### src/rtl/clock_pkg.sv
// Shared types and constants for the clock display pipeline.
// The CORDIC scheduler and its arbiter use these; there is no logic here.
package clock_pkg;

  localparam int ANGLE_W = 16;
  localparam int DATA_W  = 16;

  // Largest legal angle is ANGLE_MAX-1 degrees; anything at or above is rejected.
  localparam logic [ANGLE_W-1:0] ANGLE_MAX = 16'd360;

  typedef enum logic [1:0] {
    IDLE    = 2'd0,
    LAUNCH  = 2'd1,
    WAIT    = 2'd2,
    RESPOND = 2'd3
  } state_t;

endpackage

### src/rtl/cordic_scheduler_if.sv
// Requester-side and CORDIC-side signals of the scheduler.
// slave is the scheduler's view; master is the surrounding environment's view.
interface cordic_scheduler_if #(
  parameter int N_REQ = 4
);
  import clock_pkg::*;

  logic [N_REQ-1:0]         req;
  logic [ANGLE_W*N_REQ-1:0] req_angle;
  logic [N_REQ-1:0]         gnt;
  logic [N_REQ-1:0]         rsp_valid;
  logic signed [DATA_W-1:0] rsp_sin;
  logic signed [DATA_W-1:0] rsp_cos;
  logic                     rsp_err;
  logic                     busy;
  logic                     cordic_start;
  logic [ANGLE_W-1:0]       cordic_angle;
  logic signed [DATA_W-1:0] cordic_sin;
  logic signed [DATA_W-1:0] cordic_cos;
  logic                     cordic_done;

  modport slave (
    input  req, req_angle, cordic_sin, cordic_cos, cordic_done,
    output gnt, rsp_valid, rsp_sin, rsp_cos, rsp_err, busy,
           cordic_start, cordic_angle
  );

  modport master (
    output req, req_angle, cordic_sin, cordic_cos, cordic_done,
    input  gnt, rsp_valid, rsp_sin, rsp_cos, rsp_err, busy,
           cordic_start, cordic_angle
  );

endinterface

### src/rtl/rr_arbiter.sv
// Round-robin picker: first set request searching upward from last+1, wrapping.
// Purely combinational, zero latency; no backpressure (win is 0 when req is 0).
module rr_arbiter #(
  parameter int N_REQ = 4,
  parameter int PW    = $clog2(N_REQ)
) (
  input  logic [N_REQ-1:0] req,
  input  logic [PW-1:0]    last,
  output logic [N_REQ-1:0] win,
  output logic [PW-1:0]    win_idx
);

  logic found;

  always_comb begin
    found   = 1'b0;
    win_idx = '0;
    for (int off = 1; off <= N_REQ; off++) begin
      int cand;
      cand = (int'(last) + off) % N_REQ;
      if (!found && req[PW'(cand)]) begin
        found   = 1'b1;
        win_idx = PW'(cand);
      end
    end
    win = found ? ({{(N_REQ-1){1'b0}}, 1'b1} << win_idx) : '0;
  end

endmodule

### src/rtl/cordic_scheduler.sv
// Shares one CORDIC among N_REQ requesters round-robin, with a done watchdog.
// Grant 1 cycle after request; response 1 cycle after done (or TIMEOUT+1 after launch).
// Requesters hold req until gnt; nothing is queued beyond the req levels.
module cordic_scheduler
  import clock_pkg::*;
#(
  parameter int N_REQ   = 4,
  parameter int TIMEOUT = 63
) (
  input  logic               clk,
  input  logic               reset,
  cordic_scheduler_if.slave  bus
);

  localparam int PW = $clog2(N_REQ);
  localparam int WD = $clog2(TIMEOUT + 1);

  state_t             state;
  logic [PW-1:0]      last;
  logic [N_REQ-1:0]   cur_oh;
  logic [WD-1:0]      wdog;

  logic [N_REQ-1:0]   win;
  logic [PW-1:0]      win_idx;
  logic [ANGLE_W-1:0] win_angle;

  rr_arbiter #(
    .N_REQ (N_REQ),
    .PW    (PW)
  ) u_arb (
    .req     (bus.req),
    .last    (last),
    .win     (win),
    .win_idx (win_idx)
  );

  assign win_angle = bus.req_angle[int'(win_idx)*ANGLE_W +: ANGLE_W];

  always_ff @(posedge clk) begin
    if (reset) begin
      state            <= IDLE;
      last             <= PW'(N_REQ - 1);
      cur_oh           <= '0;
      wdog             <= '0;
      bus.gnt          <= '0;
      bus.rsp_valid    <= '0;
      bus.rsp_sin      <= '0;
      bus.rsp_cos      <= '0;
      bus.rsp_err      <= 1'b0;
      bus.busy         <= 1'b0;
      bus.cordic_start <= 1'b0;
      bus.cordic_angle <= '0;
    end else begin
      // Pulse outputs default low; each state re-asserts them for one cycle.
      bus.gnt          <= '0;
      bus.rsp_valid    <= '0;
      bus.rsp_err      <= 1'b0;
      bus.cordic_start <= 1'b0;

      case (state)
        IDLE: begin
          if (|bus.req) begin
            cur_oh   <= win;
            last     <= win_idx;
            bus.gnt  <= win;
            bus.busy <= 1'b1;
            if (win_angle < ANGLE_MAX) begin
              state            <= LAUNCH;
              bus.cordic_start <= 1'b1;
              bus.cordic_angle <= win_angle;
            end else begin
              state         <= RESPOND;
              bus.rsp_valid <= win;
              bus.rsp_err   <= 1'b1;
              bus.rsp_sin   <= '0;
              bus.rsp_cos   <= '0;
            end
          end
        end

        // A done seen here belongs to an earlier job, so it is not looked at.
        LAUNCH: begin
          wdog  <= '0;
          state <= WAIT;
        end

        WAIT: begin
          if (bus.cordic_done) begin
            state         <= RESPOND;
            bus.rsp_valid <= cur_oh;
            bus.rsp_sin   <= bus.cordic_sin;
            bus.rsp_cos   <= bus.cordic_cos;
          end else begin
            wdog <= (wdog == WD'(TIMEOUT)) ? wdog : wdog + 1'b1;
            if (wdog >= WD'(TIMEOUT - 1)) begin
              state         <= RESPOND;
              bus.rsp_valid <= cur_oh;
              bus.rsp_err   <= 1'b1;
              bus.rsp_sin   <= '0;
              bus.rsp_cos   <= '0;
            end
          end
        end

        RESPOND: begin
          state    <= IDLE;
          bus.busy <= 1'b0;
        end

        default: state <= IDLE;
      endcase
    end
  end

endmodule

### src/flat_wrapper.sv
// flat-port wrapper written by rule: the top's interface ports become plain ports
module cordic_scheduler_flat import clock_pkg::*;
#(
  parameter int N_REQ   = 4,
  parameter int TIMEOUT = 63
)
  (clk, reset, bus_req, bus_req_angle, bus_cordic_sin, bus_cordic_cos, bus_cordic_done, bus_gnt, bus_rsp_valid, bus_rsp_sin, bus_rsp_cos, bus_rsp_err, bus_busy, bus_cordic_start, bus_cordic_angle);
  cordic_scheduler_if #(.N_REQ(N_REQ)) bus_i ();
  input  logic clk;
  input  logic reset;
  input wire logic [$bits(bus_i.req)-1:0] bus_req;
  input wire logic [$bits(bus_i.req_angle)-1:0] bus_req_angle;
  input wire logic [$bits(bus_i.cordic_sin)-1:0] bus_cordic_sin;
  input wire logic [$bits(bus_i.cordic_cos)-1:0] bus_cordic_cos;
  input wire logic [$bits(bus_i.cordic_done)-1:0] bus_cordic_done;
  output wire logic [$bits(bus_i.gnt)-1:0] bus_gnt;
  output wire logic [$bits(bus_i.rsp_valid)-1:0] bus_rsp_valid;
  output wire logic [$bits(bus_i.rsp_sin)-1:0] bus_rsp_sin;
  output wire logic [$bits(bus_i.rsp_cos)-1:0] bus_rsp_cos;
  output wire logic [$bits(bus_i.rsp_err)-1:0] bus_rsp_err;
  output wire logic [$bits(bus_i.busy)-1:0] bus_busy;
  output wire logic [$bits(bus_i.cordic_start)-1:0] bus_cordic_start;
  output wire logic [$bits(bus_i.cordic_angle)-1:0] bus_cordic_angle;
  assign bus_i.req = bus_req;
  assign bus_i.req_angle = bus_req_angle;
  assign bus_i.cordic_sin = bus_cordic_sin;
  assign bus_i.cordic_cos = bus_cordic_cos;
  assign bus_i.cordic_done = bus_cordic_done;
  assign bus_gnt = bus_i.gnt;
  assign bus_rsp_valid = bus_i.rsp_valid;
  assign bus_rsp_sin = bus_i.rsp_sin;
  assign bus_rsp_cos = bus_i.rsp_cos;
  assign bus_rsp_err = bus_i.rsp_err;
  assign bus_busy = bus_i.busy;
  assign bus_cordic_start = bus_i.cordic_start;
  assign bus_cordic_angle = bus_i.cordic_angle;
  cordic_scheduler #(.N_REQ(N_REQ), .TIMEOUT(TIMEOUT)) u_core (.clk(clk), .reset(reset), .bus(bus_i));
endmodule
### config.mk
export PLATFORM = asap7
export DESIGN_NAME = cordic_scheduler_flat
export DESIGN_NICKNAME = d
export VERILOG_FILES = /design/src/rtl/clock_pkg.sv /design/src/rtl/cordic_scheduler_if.sv /design/src/rtl/rr_arbiter.sv /design/src/rtl/cordic_scheduler.sv /design/src/flat_wrapper.sv
export SDC_FILE = /design/constraint.sdc
export NUM_CORES = 1
export LEC_CHECK = 0
export ABC_CLOCK_PERIOD_IN_PS = 600
export BUFFER_PORTS_ARGS = -buffer_cell BUFx3_ASAP7_75t_R
export CAP_MARGIN = 10
export CORE_ASPECT_RATIO = 1.5
export CORE_UTILIZATION = 35
export CORNER = TC
export CTS_CLUSTER_DIAMETER = 10
export DETAILED_ROUTE_END_ITERATION = 7
export PLACE_DENSITY = 0.68
export REMOVE_ABC_BUFFERS = 1
export SLEW_MARGIN = 20
export SYNTH_ARGS = -nofsm -noshare
export SYNTH_HDL_FRONTEND = slang
export SYNTH_SLANG_ARGS = --single-unit
### constraint.sdc
# times in ps, capacitances in fF
create_clock -name clk -period 600 [get_ports clk]
set_clock_uncertainty 5 [all_clocks]
set_input_delay 150 -clock clk [delete_from_list [all_inputs] [get_ports clk]]
set_output_delay 150 -clock clk [all_outputs]
set_load 1 [all_outputs]
-- Word level (Yosys, flattened, before mapping)
Index checks and enable logic that the tools add are counted.
- flip-flop bits (word level): 73
- latch bits: 0
- RAM bits: 0
- memory bits (read-only): 0
- input bits: 103
- output and inout port bits: 59
- memories: 0
- add/sub/neg operators: 5
- multiply operators: 0
- divide/modulo/power cells: 0
- order comparisons: 6
- equal/unequal tests: 9
- shift operators: 2
- muxes and demuxes: 49
- bitwise operators: 2
- reductions and logical operators: 18
- operators by type and width (operator ; number):
    $mux 16 ; 5
    $pmux 16 s2 ; 2
    $shiftx 64x7->16 ; 1
    $mux 4 ; 5
    $mux 1 ; 18
    $lt 16x9->1 const B ; 1
    $lt 2x4->1 const B ; 4
    $mux 2 ; 8
    $mux 6 ; 2
    $pmux 6 s2 ; 1
    $bmux 1 s2 ; 4
    $pmux 2 s4 ; 1
    $pmux 4 s2 ; 1
    $add 6x1->6 const B ; 1
    $eq 6x6->1 const B ; 1
    $ge 6x6->1 const B ; 1
    $ne 2x2->1 const B ; 3
    $reduce_and 2->1 ; 3
    $reduce_and 3->1 ; 2
    $reduce_bool 2->1 ; 3
    $add 2x1->2 const B ; 2
    $add 2x2->2 const B ; 2
    $eq 2x2->1 const B ; 2
    $pmux 1 s2 ; 2
    11 further kinds ; 16

-- Depth between registers and ports, before layout
- depth in word-level cells: 19
- depth in mapped cells: 12

-- Modules after synthesis
A second synthesis with hierarchy kept.
- cell total of the unflattened synthesis: 419
- area total of the unflattened synthesis: 51.380 um^2
- modules (own cells, without submodules) (module ; times used ; cells an instance ; area each (um^2) ; sequential area each (um^2)):
    cordic_scheduler ; 1 ; 385 ; 48.158 ; 21.287
    rr_arbiter ; 1 ; 34 ; 3.222 ; 0.000

-- Worst setup path after synthesis
Ideal clock, no wire load.
- kind: input port to flip-flop
- start point: input bus_req[0]
- end point: register u_core.bus.rsp_valid[2] (netlist name)
- data arrival time: 474.5 ps
- data required time: 573.4 ps
- setup slack: 98.9 ps
- cell stages on the path: 12
- path buffers: 3
- cell sequence: INVx1 -> AND2x2 -> OA21x2 -> BUFx2 -> BUFx3 -> OAI21x1 -> AO32x1 -> NAND2x1 -> AOI211x1 -> BUFx6f -> OR4x1 -> AOI21x1
- cells in the longest elaborated chain, start to end: 18
- elaborated cells between the ends (all ways): 34
- classes of those cells: order compare (1); shift (2); mux (24); reduce/logical (7)
- ends and longest elaborated chain (element ; line ; source):
    start: declaration ; flat_wrapper.sv:11 ; input wire logic [$bits(bus_i.req)-1:0] bus_req;
    $bmux 1 s2 ; rr_arbiter.sv:21 ; if (!found && req[PW'(cand)]) begin
    $mux 1 (not written as such) (2 in a row) ; rr_arbiter.sv:21 ;
    $mux 1 ; rr_arbiter.sv:21 ;
    $logic_not 1->1 ; rr_arbiter.sv:21 ;
    $logic_and 1x1->1 ; rr_arbiter.sv:21 ;
    $mux 1 ; rr_arbiter.sv:21 ;
    $logic_not 1->1 ; rr_arbiter.sv:21 ;
    $logic_and 1x1->1 ; rr_arbiter.sv:21 ;
    $mux 1 ; rr_arbiter.sv:21 ;
    $logic_not 1->1 ; rr_arbiter.sv:21 ;
    $logic_and 1x1->1 ; rr_arbiter.sv:21 ;
    $mux 2 ; rr_arbiter.sv:21 ;
    $shiftx 64x7->16 or $shl 1x2->4 (tied branches) ; cordic_scheduler.sv:37, rr_arbiter.sv:26 ;
    $lt 16x9->1 or $mux 4 (tied branches) ; cordic_scheduler.sv:67, rr_arbiter.sv:26 ;
    $mux 4 ; cordic_scheduler.sv:67 ; if (win_angle < ANGLE_MAX) begin
    $mux 4 * ; cordic_scheduler.sv:62 ; if (|bus.req) begin
    $pmux 4 s2 * ; cordic_scheduler.sv:60 ; case (state)
Every way passes the cells marked *; elsewhere a longest branch is shown, timed or not. The select of a mux whose other input is x is not followed.
A chain may end at the register's enable or synchronous reset.

-- Worst setup path in the final report
- start point: input bus_req[1]
- end point: register u_core.bus.rsp_valid[2] (netlist name)
- cells in the longest elaborated chain, start to end: 18
- elaborated cells between the ends (all ways): 34
- classes of those cells: order compare (1); shift (2); mux (24); reduce/logical (7)
- ends and longest elaborated chain (element ; line):
    $bmux 1 s2 ; rr_arbiter.sv:21
    $mux 1 (not written as such) (2 in a row) ; rr_arbiter.sv:21
    $mux 1 ; rr_arbiter.sv:21
    $logic_not 1->1 ; rr_arbiter.sv:21
    $logic_and 1x1->1 ; rr_arbiter.sv:21
    $mux 1 ; rr_arbiter.sv:21
    $logic_not 1->1 ; rr_arbiter.sv:21
    $logic_and 1x1->1 ; rr_arbiter.sv:21
    $mux 1 ; rr_arbiter.sv:21
    $logic_not 1->1 ; rr_arbiter.sv:21
    $logic_and 1x1->1 ; rr_arbiter.sv:21
    $mux 2 ; rr_arbiter.sv:21
    $shiftx 64x7->16 or $shl 1x2->4 (tied branches) ; cordic_scheduler.sv:37, rr_arbiter.sv:26
    $lt 16x9->1 or $mux 4 (tied branches) ; cordic_scheduler.sv:67, rr_arbiter.sv:26
    $mux 4 ; cordic_scheduler.sv:67
    $mux 4 * ; cordic_scheduler.sv:62
    $pmux 4 s2 * ; cordic_scheduler.sv:60
Marks and branches as above.

==> results.yml <==
outcome:
  status: "finished, final reports clean"
hold_path:
  hold_path_class: "register to register"
die:
  rows: 58
  die_area_um2: 226
  num_io_pins: 162
  fp.dieW_um: 12.6
  start_util: 0.357
  die_h_um: 17.9
  core_area_um2: 166
synth:
  syn_area_um2: 59.3
  yosysWarnings: 1
  ys_ff_latch: 73
  synth_area_leader_cell: "DFFHQNx1"
  synth_top_area_frac: 0.359
  syn_avg_cell_area_um2: 0.119
  synth_area_leaders: "DFFHQNx1 (36%), AO21x1 (14%), OA211x2 (8.7%)"
  ys_seq_area_frac: 0.359
  ys_types: 35
  netlist_instances: 500
routing:
  drtAntennaViolNets: 0
  wl_per_cell_um: 1.95
  post_drt_via_cell_ratio: 6.56
  wl_mm: 1.49
  drtIter0Drc: 75
  dr.pass1.iters: 4
  drc: 0
  vias: 5041
clocking:
  post_cts_resized: 0
  clock_latency_ps: 62
  cts_tree: "built"
  h-tree-depth: 3
  root_buffer: "BUFx4"
  postCtsHoldBufs: 0
  clk_pin_slew_ps: 24
  clockBufferDepth: 2
  cts.sinks: 73
  cts_setup_buffers: 0
  numCtsBuffers: 9
sta:
  final-setup-viol-count: 0
  fin_tns_setup_ps: 0
  holdWs_ps: 46.9
  worst_pin_slew_ps: 164
  period_minus_slack_ps: 514
  fin_crit_sh: 0.857
  layout_setup_ws_ps: 86.0
  rsz0062_at_grt: "no"
  max_freq_mhz: 1950
  finalHoldViolCount: 0
  maxSlewViolCount: 0
  slew_headroom: 0.489
power:
  pwr-share-seq: 0.401
  intPower_uw: 281
  power.density_nw_per_um2: 5060
  vdd_drop_max_mv: 1.53
  p_comb_frac: 0.283
  netSwitchingFraction: 0.278
  clkPwrFrac: 0.316
  leakagePower_uw: 0.0748
  power.switching_uw: 108
finish:
  area_growth_syn_to_layout_pct: 29.9
  finalNetCount: 751
  layout-drive-gt1-share: 0.437
  antenna_cells: 0
  layout_commonest_cell: "BUFx3"
  final_cell_mix: "BUFx3 (170), AO21x1 (94), DFFHQNx1 (73)"
placement:
  gp_congestion: 0.556
  pre_cts_slack_ps: 27.0
  place.port_buffers: 161
  place_hpwl_mm: 1.19
critical_path:
  setup.worst_path.end_class: "register"
  start_kind: "input pin"
  critPathArrivalTime_ps: 556
  critical_path_class: "input pin to register"
  cp.required_ps: 642
  cp_max_fo: 11
global_route:
  grt_pass1_vias: 4845
  grt_max_degree: 65
  gr-usage-all-layers: 0.0795
  grt_pass1_wl_mm: 2.35
  overflow: 0
run:
  max_cap_viol_count: 0
-- layer usage --
layer,wire length [um],vias to the layer above,track usage,part of all wire
M1,-,2025,-,-
M2,530,2583,0.160,0.35
M3,699,348,0.156,0.47
M4,185,85,0.0413,0.12
M5,79,0,0.0332,0.053
M6,0,0,0,0
M7,0,-,0,0
-- registers in the layout, indices dropped and copies added, names as in the netlist --
signal	count
u_core.bus.busy	1
u_core.bus.gnt	4
u_core.bus.rsp_sin	16
u_core.bus.rsp_valid	4
u_core.wdog	6
u_core.bus.cordic_start	1
u_core.bus.rsp_err	1
u_core.last	2
u_core.bus.rsp_cos	16
u_core.bus.cordic_angle	16
u_core.cur_oh	4
u_core.state	2
-- final cells by class --
class | instances | area, um2
Tap cell | 116 | 3.38
Clock buffer | 13 | 2.11
Inverter | 75 | 3.32
Multi-Input combinational cell | 318 | 31.7
Sequential cell | 73 | 21.3
Clock inverter | 2 | 0.146
Fill cell | 882 | 88.8
Timing Repair Buffer | 171 | 15.0
-- critical path, cell delays in order --
cell	delay, ps
BUFx3	19
INVx1	18
OR3x1	39
OAI21x1	49
BUFx6f	37
OR3x1	29
AO32x1	37
NAND2x1	17
AOI211x1	54
BUFx3	45
OR4x1	42
AOI21x1	14
-- cells by family (layout without fill, tap and decap cells) --
| kind of cell | count (synthesis) | in the layout | share of synthesized area |
|---|---|---|---|
| AO/OA/AOI/OAI | 196 | 196 | 0.347 |
| XOR/XNOR | 1 | 1 | 0.00271 |
| buffers and inverters | 109 | 261 | 0.106 |
| flip-flops | 73 | 73 | 0.359 |
| AND/OR/NAND/NOR | 121 | 121 | 0.185 |
-- path summary, 6_finish.rpt --
path	end	startpoint	slack, ps	depth (start not counted)
worst max-delay path	u_core.bus.rsp_valid[2]	bus_req[1]	86	12
worst min-delay path	u_core.wdog[5]	u_core.wdog[5]	47	1
worst max register to register	u_core.bus.rsp_valid[2]	u_core.last[1]	113	11
worst min register to register	u_core.wdog[5]	u_core.wdog[5]	47	1
-- Yosys cell counts --
cell type	count
OR3x2	1
NOR2x1	23
AO22x1	2
NOR3x1	1
DFFHQNx1	73
AO221x1	2
OR4x1	5
OA22x2	2
AND5x1	1
BUFx3	4
INVx1	72
OA33x2	1
AOI22x1	2
AND3x1	15
AND4x1	8
INVx2	3
OA211x2	44
AO32x1	6
AO21x1	94
AND2x4	1
BUFx6f	5
AOI21x1	8
AO211x2	2
OAI21x1	17
BUFx2	24
XOR2x2	1
OR2x2	10
BUFx4f	1
NAND2x1	18
AO31x2	1
AOI211x1	1
OR3x1	18
AND2x2	19
OA21x2	14
OR5x1	1
-- per-stage QoR --
| stage | instance area, um2 | utilization | power [uW] | cells |
|---|---|---|---|---|
| 2_1_floorplan | 56.3 | - | 238 | 466 |
| 3_3_place_gp | 74.7 | 0.451 | 272 | 753 |
| 5_1_grt | 77.0 | 0.464 | 401 | 768 |
| 3_5_place_dp | 74.7 | 0.451 | 273 | 753 |
| 6_report | 77.0 | 0.464 | 390 | 768 |
| 4_1_cts | 77.0 | 0.464 | 391 | 768 |
-- power by group through the flow --
stage	Sequential [uW]	Clock [uW]	Combinational, uW
2_1_floorplan	162	0	75.7
3_3_place_gp	162	0	109
3_5_place_dp	162	0	110
4_1_cts	156	124	111
5_1_grt	157	128	116
6_report	156	123	110
No activity file was read; power rests on OpenSTA's default activity.
